File: src/rtl/seq_detector.sv
// Serial pattern detector fed by the registered bit stream of an upstream DFF stage.
// Shifts accepted bits into a PAT_W-wide window and pulses match for one cycle whenever
// the window equals PATTERN. Overlapping matches are allowed or suppressed according to
// OVERLAP. A saturating match counter and a sticky overflow flag are also kept.
//
// Optional build macro SEQ_DET_SYNC_EN: when defined, din passes through two free-running
// flops before the shift register, which adds two cycles of latency.
module seq_detector #(
  parameter int unsigned          PAT_W   = 4,
  parameter logic [PAT_W-1:0]     PATTERN = 4'b1011,
  parameter int unsigned          CNT_W   = 8,
  parameter bit                   OVERLAP = 1'b1
) (
  input  logic             clk,
  input  logic             rst,
  input  logic             en,
  input  logic             din,
  output logic             match,
  output logic [CNT_W-1:0] match_cnt,
  output logic             cnt_ovf,
  output logic [PAT_W-1:0] window,
  output logic             armed
);

  localparam int unsigned FillW = $clog2(PAT_W + 1);
  localparam logic [FillW-1:0] FillFull = FillW'(PAT_W);

  typedef enum logic [0:0] {StFill, StDetect} state_e;

  state_e           state_q;
  logic [FillW-1:0] fill_q;
  logic [PAT_W-1:0] window_q;
  logic             match_q;
  logic [CNT_W-1:0] cnt_q;
  logic             ovf_q;

  logic             bit_in;
  logic [PAT_W-1:0] win_shift;
  logic [FillW-1:0] fill_inc;
  logic             hit;

`ifdef SEQ_DET_SYNC_EN
  logic [1:0] sync_q;

  // Two-flop retiming of din; runs every edge regardless of en.
  always_ff @(posedge clk) begin
    if (rst) begin
      sync_q <= 2'b00;
    end else begin
      sync_q <= {sync_q[0], din};
    end
  end

  assign bit_in = sync_q[1];
`else
  assign bit_in = din;
`endif

  // Candidate next window/fill for an accepted bit and the resulting match decision.
  always_comb begin
    win_shift = {window_q[PAT_W-2:0], bit_in};
    fill_inc  = fill_q;
    unique case (state_q)
      StFill:   fill_inc = fill_q + FillW'(1);
      StDetect: fill_inc = fill_q;
      default:  fill_inc = fill_q;
    endcase
    // fill gating keeps X in a partially filled window out of the match path.
    hit = (fill_inc == FillFull) && (win_shift == PATTERN);
  end

  // FSM, window, counter and registered outputs.
  always_ff @(posedge clk) begin
    if (rst) begin
      state_q  <= StFill;
      fill_q   <= '0;
      window_q <= '0;
      match_q  <= 1'b0;
      cnt_q    <= '0;
      ovf_q    <= 1'b0;
    end else begin
      match_q <= 1'b0;
      if (en) begin
        window_q <= win_shift;
        if (hit) begin
          match_q <= 1'b1;
          if (cnt_q == {CNT_W{1'b1}}) begin
            ovf_q <= 1'b1;
          end else begin
            cnt_q <= cnt_q + CNT_W'(1);
          end
          if (OVERLAP) begin
            fill_q  <= FillFull;
            state_q <= StDetect;
          end else begin
            // Restart: the matched bits stay visible but cannot seed the next match.
            fill_q  <= '0;
            state_q <= StFill;
          end
        end else begin
          fill_q  <= fill_inc;
          state_q <= (fill_inc == FillFull) ? StDetect : StFill;
        end
      end
    end
  end

  assign match     = match_q;
  assign match_cnt = cnt_q;
  assign cnt_ovf   = ovf_q;
  assign window    = window_q;
  assign armed     = (state_q == StDetect);

endmodule

File: config.mk
export PLATFORM = asap7
export DESIGN_NAME = seq_detector
export DESIGN_NICKNAME = d
export VERILOG_FILES = /design/src/rtl/seq_detector.sv
export SDC_FILE = /design/constraint.sdc
export NUM_CORES = 1
export LEC_CHECK = 0
export BUFFER_PORTS_ARGS = -buffer_cell BUFx3_ASAP7_75t_R
export CORE_MARGIN = 1.2
export CORE_UTILIZATION = 55
export CORNER = BC
export CTS_CLUSTER_SIZE = 30
export DETAILED_ROUTE_END_ITERATION = 8
export GPL_TIMING_DRIVEN = 0
export PLACE_DENSITY = 0.81
export SLEW_MARGIN = 0
export SYNTH_ARGS = -nofsm -noshare
export SYNTH_HDL_FRONTEND = slang
export SYNTH_SLANG_ARGS = --single-unit
File: constraint.sdc
# times in ps, capacitances in fF
create_clock -name clk -period 570 [get_ports clk]
set_clock_uncertainty 20 [all_clocks]
set_input_delay 114 -clock clk [delete_from_list [all_inputs] [get_ports clk]]
set_output_delay 114 -clock clk [all_outputs]
set_load 0.5 [all_outputs]
==> results.yml, run 1 <==
timing:
  rsz0062_at_grt: "no"
  min_period_ps: 246
  drv_slew: 0
  fin_crit_sh_pct: 43.1
  fin_tns_setup_ps: 0
  worstMarginPinSlew_ps: 36.2
  finalHoldWorstSlack_ps: 15.2
  hold_viol: 0
  slew_headroom_pct: 88.7
  setup_violations: 0
  max_clock_freq_mhz: 4070
pwr:
  p_seq_share_pct: 59.0
  p_int_mw: 0.0645
  cellLeakagePower_nw: 9.37
  p_per_area_mw_per_mm2: 5760
  worst_ir_drop_vdd_v: 0.00194
  p_switching_mw: 0.0205
  power_frac_clock_pct: 31.4
  swShare_pct: 24.1
  comb_power_share_pct: 9.6
clocking:
  cts_buffers: 3
  cts.htree.levels: 1
  path_clk_slew_ps: 24
  postCtsSetupBuffers: 0
  cts_buffer_depth: 2
  cts_hold_buf: 0
  cts_root_buf: "BUFx2"
  cts_tree: "built"
  clock_sinks: 18
  cts_resized: 0
  clock_latency_ps: 34
detailed_routing:
  firstDrtPassIters: 2
  drc: 0
  m3_length_um: 91
  viasPerCell: 5.47
  wire_per_inst_um: 1.24
  dr.first_iter.drc_count: 21
  ant_nets: 0
  wl_m2_um: 76
  vias: 810
  routed_wl_um: 183
  m4_length_um: 11
placed_design:
  dpl.hpwl_um: 143
  gp_congestion: 0.467
  portBuffers: 18
synth:
  synth_adder_area_share_pct: 0
  ys_warn_count: 1
  synth_nets: 98
  synth.distinct_cells: 19
  synth-simple-area-share_pct: 24.7
  ys_top_cells_by_area: "DFFHQNx1 44%, OA211x2 8.8%, OAI21x1 6.9%, INVx1 6.2%, NAND2x1 5.9%"
  netlist_instances: 94
  async_flop_share_pct: 0
  syn_area_per_cell_um2: 0.127
  synth_comb_area_leader: "simple AND/OR/NAND/NOR gates"
  synth_compound_area_share_pct: 20.4
  synth_largest_area_cell: "DFFHQNx1"
  synth.most_common_cell: "DFFHQNx1"
  seq_area_frac_synth_pct: 44.1
  synth_xor_area_share_pct: 1.35
  synth_seq_cells: 18
  synth_commonest_cells: "18 x DFFHQNx1, 17 x INVx1, 9 x OA211x2, 8 x NAND2x1, 7 x OAI21x1"
  synth_area_um2: 11.9
  synthDominantCellAreaShare_pct: 44.1
  synth_ff_type: "DFFHQNx1"
setup_path:
  crit_fanout: 4
  worstPathArrival_ps: 112
  cp_slowest_cell: "DFFHQNx1"
  crit_chain: "INVx1, BUFx3"
  critPathCaptureType: "output pin"
  slowest_delay_ps: 50
  crit_type: "reg2out"
  crit_required_ps: 436
  cp-start-kind: "flip-flop"
floorplanning:
  pin_count: 19
  dieHeight_um: 7.05
  rows: 16
  die-area_um2: 49.7
  die_w_um: 7.05
  core-area_um2: 19.8
  start_util_pct: 60.1
global_route:
  grt_pass1_wl_um: 324
  grt_overflow: 0
  grt_max_degree: 11
  first_global_vias: 821
  track_usage_pct: 4.91
run:
  maxCapViolCount: 0
final_layout:
  diodes: 0
  areaGrowthSynthToFinish_pct: 23.9
  nets: 121
  ff_latch_area_um2: 5.25
  drive_above_1_share_pct: 37.9
  multi_input_area_um2: 5.54
  fillCellCount: 112
hold_path:
  hp-class: "reg2reg"
outcome:
  status: "finished, final reports clean"
kinds of logic (layout without fill, tap and decap cells):
| logic type | count (synthesis) | in the layout |
|---|---|---|
| simple gates | 33 | 33 |
| compound gates | 21 | 21 |
| buf+inv | 21 | 43 |
| flops | 18 | 18 |
| xor+xnor | 1 | 1 |
path summary, 6_finish.rpt:
| check | depth (start not counted) | to | start | slack [ps] |
|---|---|---|---|---|
| setup / recovery | 2 | armed | armed | 324 |
| hold / removal | 1 | cnt_ovf | cnt_ovf | 15 |
| setup reg to reg | 5 | cnt_ovf | match_cnt[1] | 360 |
| hold reg to reg | 1 | cnt_ovf | cnt_ovf | 15 |
power groups by stage:
stage	Combinational, mW	Clock (mW)	Sequential (mW)
detailed placement	0.00817	0	0.0520
floorplan	0.00560	0	0.0519
finish	0.00815	0.0267	0.0502
global placement	0.00810	0	0.0520
CTS	0.00820	0.0268	0.0501
global route	0.00864	0.0282	0.0503
placed cells by master (no fill, tap or decap), drive strengths merged:
cell    instances
AND3            3
OA211           9
AOI21           2
OA21            1
DFFHQN         18
AO21            1
AND2            3
OAI21           7
XOR2            1
OR4             4
BUF            26
NAND2           8
INV            17
OR3             6
NOR2            5
OR2             4
AOI22           1
sequential cells by signal, indices dropped and copies added, names as in the netlist:
register,count
match_cnt,8
window,4
fill_q,3
armed,1
cnt_ovf,1
match,1
through the flow:
stage / std cells / setup WS (ps) / utilization, % / power [mW] / instance area [um^2]
CTS: 148 / 325 / 74.4 / 0.0852 / 14.8
global placement: 144 / 294 / 72.7 / 0.0601 / 14.4
finish: 148 / 324 / 74.4 / 0.0850 / 14.8
detailed placement: 144 / 293 / 72.7 / 0.0602 / 14.4
global route: 148 / 320 / 74.4 / 0.0871 / 14.8
floorplan: 94 / 311 / - / 0.0575 / 11.9
worst max-delay path: cells and delay by family (launching register included):
family                 cells  cell delay (ps)
DFF                        1               50
buffers and inverters      2               28
routing by layer:
metal  share of wire (%)  vias up  GRT usage (%)
M1                     -      352              -
M2                    42      414           10.3
M3                    50       35           9.90
M4                   6.0        9           1.83
M5                   2.2        0           1.88
M6                     0        0              0
M7                     0        -              0
cell type report:
cell class                 instances  area share [%]
clock buffer                       4            2.27
sequential                        18            35.6
inverter                          17            5.04
timing repair buffer              18            10.7
buffer                             4            2.57
multi-input combinational         55            37.5
tap                               32            6.32
Note: power is estimated with default switching activity, not from simulation.
==> run 2, diff against run 1 <==
--- a/config.mk
+++ b/config.mk
@@ -7,12 +7,12 @@
 export LEC_CHECK = 0
 export BUFFER_PORTS_ARGS = -buffer_cell BUFx3_ASAP7_75t_R
 export CORE_MARGIN = 1.2
-export CORE_UTILIZATION = 55
+export CORE_UTILIZATION = 48
 export CORNER = BC
 export CTS_CLUSTER_SIZE = 30
 export DETAILED_ROUTE_END_ITERATION = 8
 export GPL_TIMING_DRIVEN = 0
-export PLACE_DENSITY = 0.81
+export PLACE_DENSITY = 0.75
 export SLEW_MARGIN = 0
 export SYNTH_ARGS = -nofsm -noshare
 export SYNTH_HDL_FRONTEND = slang
==> constraint.sdc (replaced) <==
# times in ps, capacitances in fF
create_clock -name clk -period 217 [get_ports clk]
set_clock_uncertainty 20 [all_clocks]
set_input_delay 43.4 -clock clk [delete_from_list [all_inputs] [get_ports clk]]
set_output_delay 43.4 -clock clk [all_outputs]
set_load 0.5 [all_outputs]
==> run 2 against run 1 <==
Against the previous run: clock-buffer cell count decreased by 1; routed wire length decreased by 2.2%; non-clock buffer count grew 1; global-route usage shrank 0.42 points; sequential share of layout area barely moved; die area up 9.5%; combinational power rose to 2.7 times the previous value; register-to-register slack lost 350 ps; critical path depth rose by 3; clock power is 110% higher; cell count up 1.4%; critical endpoint is now cnt_ovf.
==> results.yml, run 2 (synthesis gave the netlist of run 1 again) <==
setup_path:
  crit_fanout: 5
  critPathCaptureType: "flip-flop"
  crit_chain: "OR4x1, OR3x1, OR3x1, OR4x1, OAI21x1"
  cp-start-kind: "flip-flop"
  critPathBufInv: 0
  worstPathArrival_ps: 214
  crit_type: "reg2reg"
  crit_required_ps: 220
  slowest_delay_ps: 51
  crit_family: "simple AND/OR/NAND/NOR gates"
  cp_slowest_cell: "DFFHQNx1"
pwr:
  power_mw: 0.209
  cellLeakagePower_nw: 9.33
  p_per_area_mw_per_mm2: 14200
  worst_ir_drop_vdd_v: 0.00507
clocking:
  cts.htree.levels: 1
  cts_buffer_depth: 2
  path_clk_slew_ps: 23
  postCtsSetupBuffers: 0
  clock_sinks: 18
  cts_resized: 0
  cts_buffers: 3
  clock_latency_ps: 33
  cts_tree: "built"
  cts_root_buf: "BUFx2"
detailed_routing:
  wl_m2_um: 63
  ant_nets: 0
  viasPerCell: 5.53
  vias: 829
  dr.first_iter.drc_count: 7
  drc: 0
  wire_per_inst_um: 1.19
  routed_wl_um: 179
  firstDrtPassIters: 3
  m3_length_um: 84
  m4_length_um: 21
timing:
  drv_slew: 0
  setup_violations: 0
  fin_crit_sh_pct: 97.5
  fin_tns_setup_ps: 0
  max_clock_freq_mhz: 4730
  min_period_ps: 212
  worstMarginPinSlew_ps: 37.0
  rsz0062_at_grt: "no"
  finalHoldWorstSlack_ps: 9.38
  hold_viol: 0
  setup_slack_ps: 5.40
  slew_headroom_pct: 88.4
placed_design:
  pre_cts_slack_ps: 8.11
  portBuffers: 18
  gp_congestion: 0.467
  dpl.hpwl_um: 146
hold_path:
  hp-class: "in2reg"
outcome:
  status: "finished, final reports clean"
final_layout:
  final_common_cell: "BUFx3"
  largest_register_ffs: 8
  mostFrequentLayoutCells: "19 x BUFx3, 18 x DFFHQNx1, 17 x INVx1, 9 x OA211x2, 8 x NAND2x1"
  nets: 122
  ff_latch_area_um2: 5.25
  drive_above_1_share_pct: 37.9
  fillCellCount: 126
  diodes: 0
  multi_input_area_um2: 5.54
  areaGrowthSynthToFinish_pct: 24.0
floorplanning:
  die-area_um2: 54.5
  rows: 17
  start_util_pct: 52.8
  dieHeight_um: 7.38
  core-area_um2: 22.6
  die_w_um: 7.38
  pin_count: 19
run:
  maxCapViolCount: 0
global_route:
  grt_max_degree: 11
  grt_overflow: 0
  first_global_vias: 786
  grt_pass1_wl_um: 310
  track_usage_pct: 4.49
==> run 2: cell count changes in the layout (fill, tap and decap cells not counted) <==
cell and delta:
BUFx2 +1, BUFx4f -1
==> run 2: path summary, 6_finish.rpt <==
check | from | to | slack [ps] | cells past startpoint
worst max-delay path | match_cnt[1] | cnt_ovf | 5 | 5
worst min-delay path | rst | cnt_ovf | 9 | 3
worst min register to register | cnt_ovf | cnt_ovf | 15 | 1
worst max register to register | match_cnt[1] | cnt_ovf | 5 | 5
==> run 2: through the flow <==
stage / util [%] / cell area, um^2 / instances
detailed placement: 64.2 / 14.5 / 146
floorplan: - / 11.9 / 94
CTS: 65.5 / 14.8 / 150
finish: 65.5 / 14.8 / 150
global placement: 64.2 / 14.5 / 146
global route: 65.5 / 14.8 / 150
==> run 2: where the power goes <==
group | switching [mW] | total, mW | internal [mW]
Clock | 0.0370 | 0.0559 | 0.0190
Combinational | 0.00984 | 0.0217 | 0.0119
Sequential | 0.00364 | 0.132 | 0.128
==> run 2: metal layers <==
| metal | vias to the layer above | global-route usage, % | part of all wire [%] |
|---|---|---|---|
| M1 | 353 | - | - |
| M2 | 417 | 8.74 | 35 |
| M3 | 47 | 8.84 | 47 |
| M4 | 12 | 2.55 | 12 |
| M5 | 0 | 1.88 | 5.0 |
| M6 | 0 | 0 | 0 |
| M7 | - | 0 | 0 |
==> run 2: tightest hold or removal path: cells and delay by family <==
family                 cells  cell delay [ps]
buffers and inverters      2               24
AOI/OAI and AO/OA          1                7
==> run 2: area by class of cell <==
type	instances	share of cell area, %
timing repair buffer	19	11.2
buffer	4	2.57
multi-input combinational	55	37.5
sequential	18	35.5
clock buffer	3	1.48
tap	34	6.71
inverter	17	5.03
==> run 2: what timing repair did <==
item	4_1_cts	5_1_grt
endpoints found under the setup margin	0	0
endpoints found under the hold margin	2	0
hold buffers	1	0
==> run 3, diff against run 2 <==
--- a/config.mk
+++ b/config.mk
@@ -6,13 +6,15 @@
 export NUM_CORES = 1
 export LEC_CHECK = 0
 export BUFFER_PORTS_ARGS = -buffer_cell BUFx3_ASAP7_75t_R
+export CELL_PAD_IN_SITES_DETAIL_PLACEMENT = 0
+export CELL_PAD_IN_SITES_GLOBAL_PLACEMENT = 1
 export CORE_MARGIN = 1.2
-export CORE_UTILIZATION = 48
+export CORE_UTILIZATION = 37
 export CORNER = BC
 export CTS_CLUSTER_SIZE = 30
 export DETAILED_ROUTE_END_ITERATION = 8
 export GPL_TIMING_DRIVEN = 0
-export PLACE_DENSITY = 0.75
+export PLACE_DENSITY_LB_ADDON = 0.1
 export SLEW_MARGIN = 0
 export SYNTH_ARGS = -nofsm -noshare
 export SYNTH_HDL_FRONTEND = slang
==> run 3 against run 2 <==
Against the previous run: register-to-register slack better by 3 ps; fmax is 1.4% higher; largest power group unchanged; critical path depth is 1 higher; cell area is 1.2% higher; via count is 3.9% lower; routed wire length is 6.1% higher; total power is 0.45% higher; worst hold slack worse by 0.065 ps; global-route usage is 0.69 points lower; sequential share of layout area is 0.42 points lower; first-iteration DRC count is 14% lower.
==> results.yml, run 3 (synthesis gave the netlist of run 1 again) <==
global_route:
  grt_pass1_wl_um: 329
  grt_overflow: 0
  grt_max_degree: 11
  track_usage_pct: 3.80
  first_global_vias: 822
floorplanning:
  die_w_um: 8.07
  core-area_um2: 30.3
  start_util_pct: 39.3
  dieHeight_um: 8.07
  pin_count: 19
  rows: 20
  die-area_um2: 65.2
setup_path:
  slowest_delay_ps: 40
  cp_slowest_cell: "DFFHQNx1"
  crit_fanout: 7
  critPathCaptureType: "flip-flop"
  cp-startpoint: "match_cnt[0]"
  crit_type: "reg2reg"
  rrSetupSlack_ps: 8
  critPathBufInv: 1
  crit_required_ps: 221
  cp-start-kind: "flip-flop"
  r2r_start: "match_cnt[0]"
  worstPathArrival_ps: 213
  crit_chain: "BUFx6f, OR4x1, OR3x1, OR3x1, OR4x1, OAI21x1"
  crit_family: "simple AND/OR/NAND/NOR gates"
timing:
  hold_viol: 0
  fin_tns_setup_ps: 0
  setup_slack_ps: 8.40
  rsz0062_at_grt: "no"
  slew_headroom_pct: 88.4
  drv_slew: 0
  fin_crit_sh_pct: 96.1
  worstMarginPinSlew_ps: 37.0
  min_period_ps: 209
  setup_violations: 0
  max_clock_freq_mhz: 4790
hold_path:
  hold_start: "rst"
  hp-class: "in2reg"
detailed_routing:
  drc: 0
  firstDrtPassIters: 2
  dr.first_iter.drc_count: 6
  wire_per_inst_um: 1.22
  viasPerCell: 5.11
  vias: 797
  routed_wl_um: 190
  ant_nets: 0
clocking:
  cts_buffer_depth: 2
  clock_latency_ps: 33
  cts_resized: 0
  cts_buffers: 3
  clock_sinks: 18
  postCtsSetupBuffers: 0
  cts_hold_buf: 1
  cts_tree: "built"
  path_clk_slew_ps: 22
  cts.htree.levels: 1
  cts_root_buf: "BUFx2"
final_layout:
  nets: 122
  mostFrequentLayoutCells: "19 x BUFx3, 18 x DFFHQNx1, 17 x INVx1, 9 x OA211x2, 8 x NAND2x1"
  final_common_cell: "BUFx3"
  areaGrowthSynthToFinish_pct: 25.5
  drive_above_1_share_pct: 37.9
  post-route-util_pct: 49.3
  largest_register_ffs: 8
  diodes: 0
placed_design:
  portBuffers: 18
  pre_cts_slack_ps: 8.79
  gp_congestion: 0.452
  dpl.hpwl_um: 144
pwr:
  worst_ir_drop_vdd_v: 0.00454
  p_per_area_mw_per_mm2: 14100
  cellLeakagePower_nw: 9.33
run:
  maxCapViolCount: 0
outcome:
  status: "finished, final reports clean"
==> run 3: cell counts in the layout (fill, tap and decap cells not counted) <==
Identical to the previous run, type by type.
==> run 3: stage by stage <==
step                      power [mW]  instances  hold WS (ps)  instance area (um^2)
after floorplan                0.151         94          14.0                  11.9
after global placement         0.158        152          14.8                  14.7
after detailed placement       0.158        152          15.2                  14.7
after CTS                      0.212        156          8.35                  14.9
after global routing           0.216        156          8.67                  14.9
final                          0.210        156          9.31                  14.9
==> run 3: worst reg2reg max path, stage delays in order, from the launching register on <==
cell	delay, ps
DFFHQNx1	40
BUFx6f	17
OR4x1	35
OR3x1	24
OR3x1	26
OR4x1	31
OAI21x1	7
==> run 3: area by class of cell <==
cell class	instances	area, um^2
buffer	4	0.379
clock buffer	3	0.219
fill	185	15.4
inverter	17	0.744
multi-input combinational	55	5.54
sequential	18	5.25
tap	40	1.17
timing repair buffer	19	1.65
==> run 3: final timing paths <==
path                                 to  depth (start not counted)
worst min register to register  cnt_ovf                          1
worst max register to register  cnt_ovf                          6
worst min-delay path            cnt_ovf                          3
worst max-delay path            cnt_ovf                          6
==> run 3: where the power goes <==
part | internal [mW] | total, mW | switching (mW)
registers | 0.128 | 0.132 | 0.00363
clock network | 0.0190 | 0.0569 | 0.0379
logic | 0.0119 | 0.0218 | 0.00986
total | 0.159 | 0.210 | 0.0514
==> run 3: metal layers <==
layer	vias up	routed length (um)	track usage, %
M1	353	-	-
M2	406	81	8.16
M3	29	85	6.74
M4	9	16	2.05
M5	0	6	1.84
M6	0	0	0
M7	-	0	0
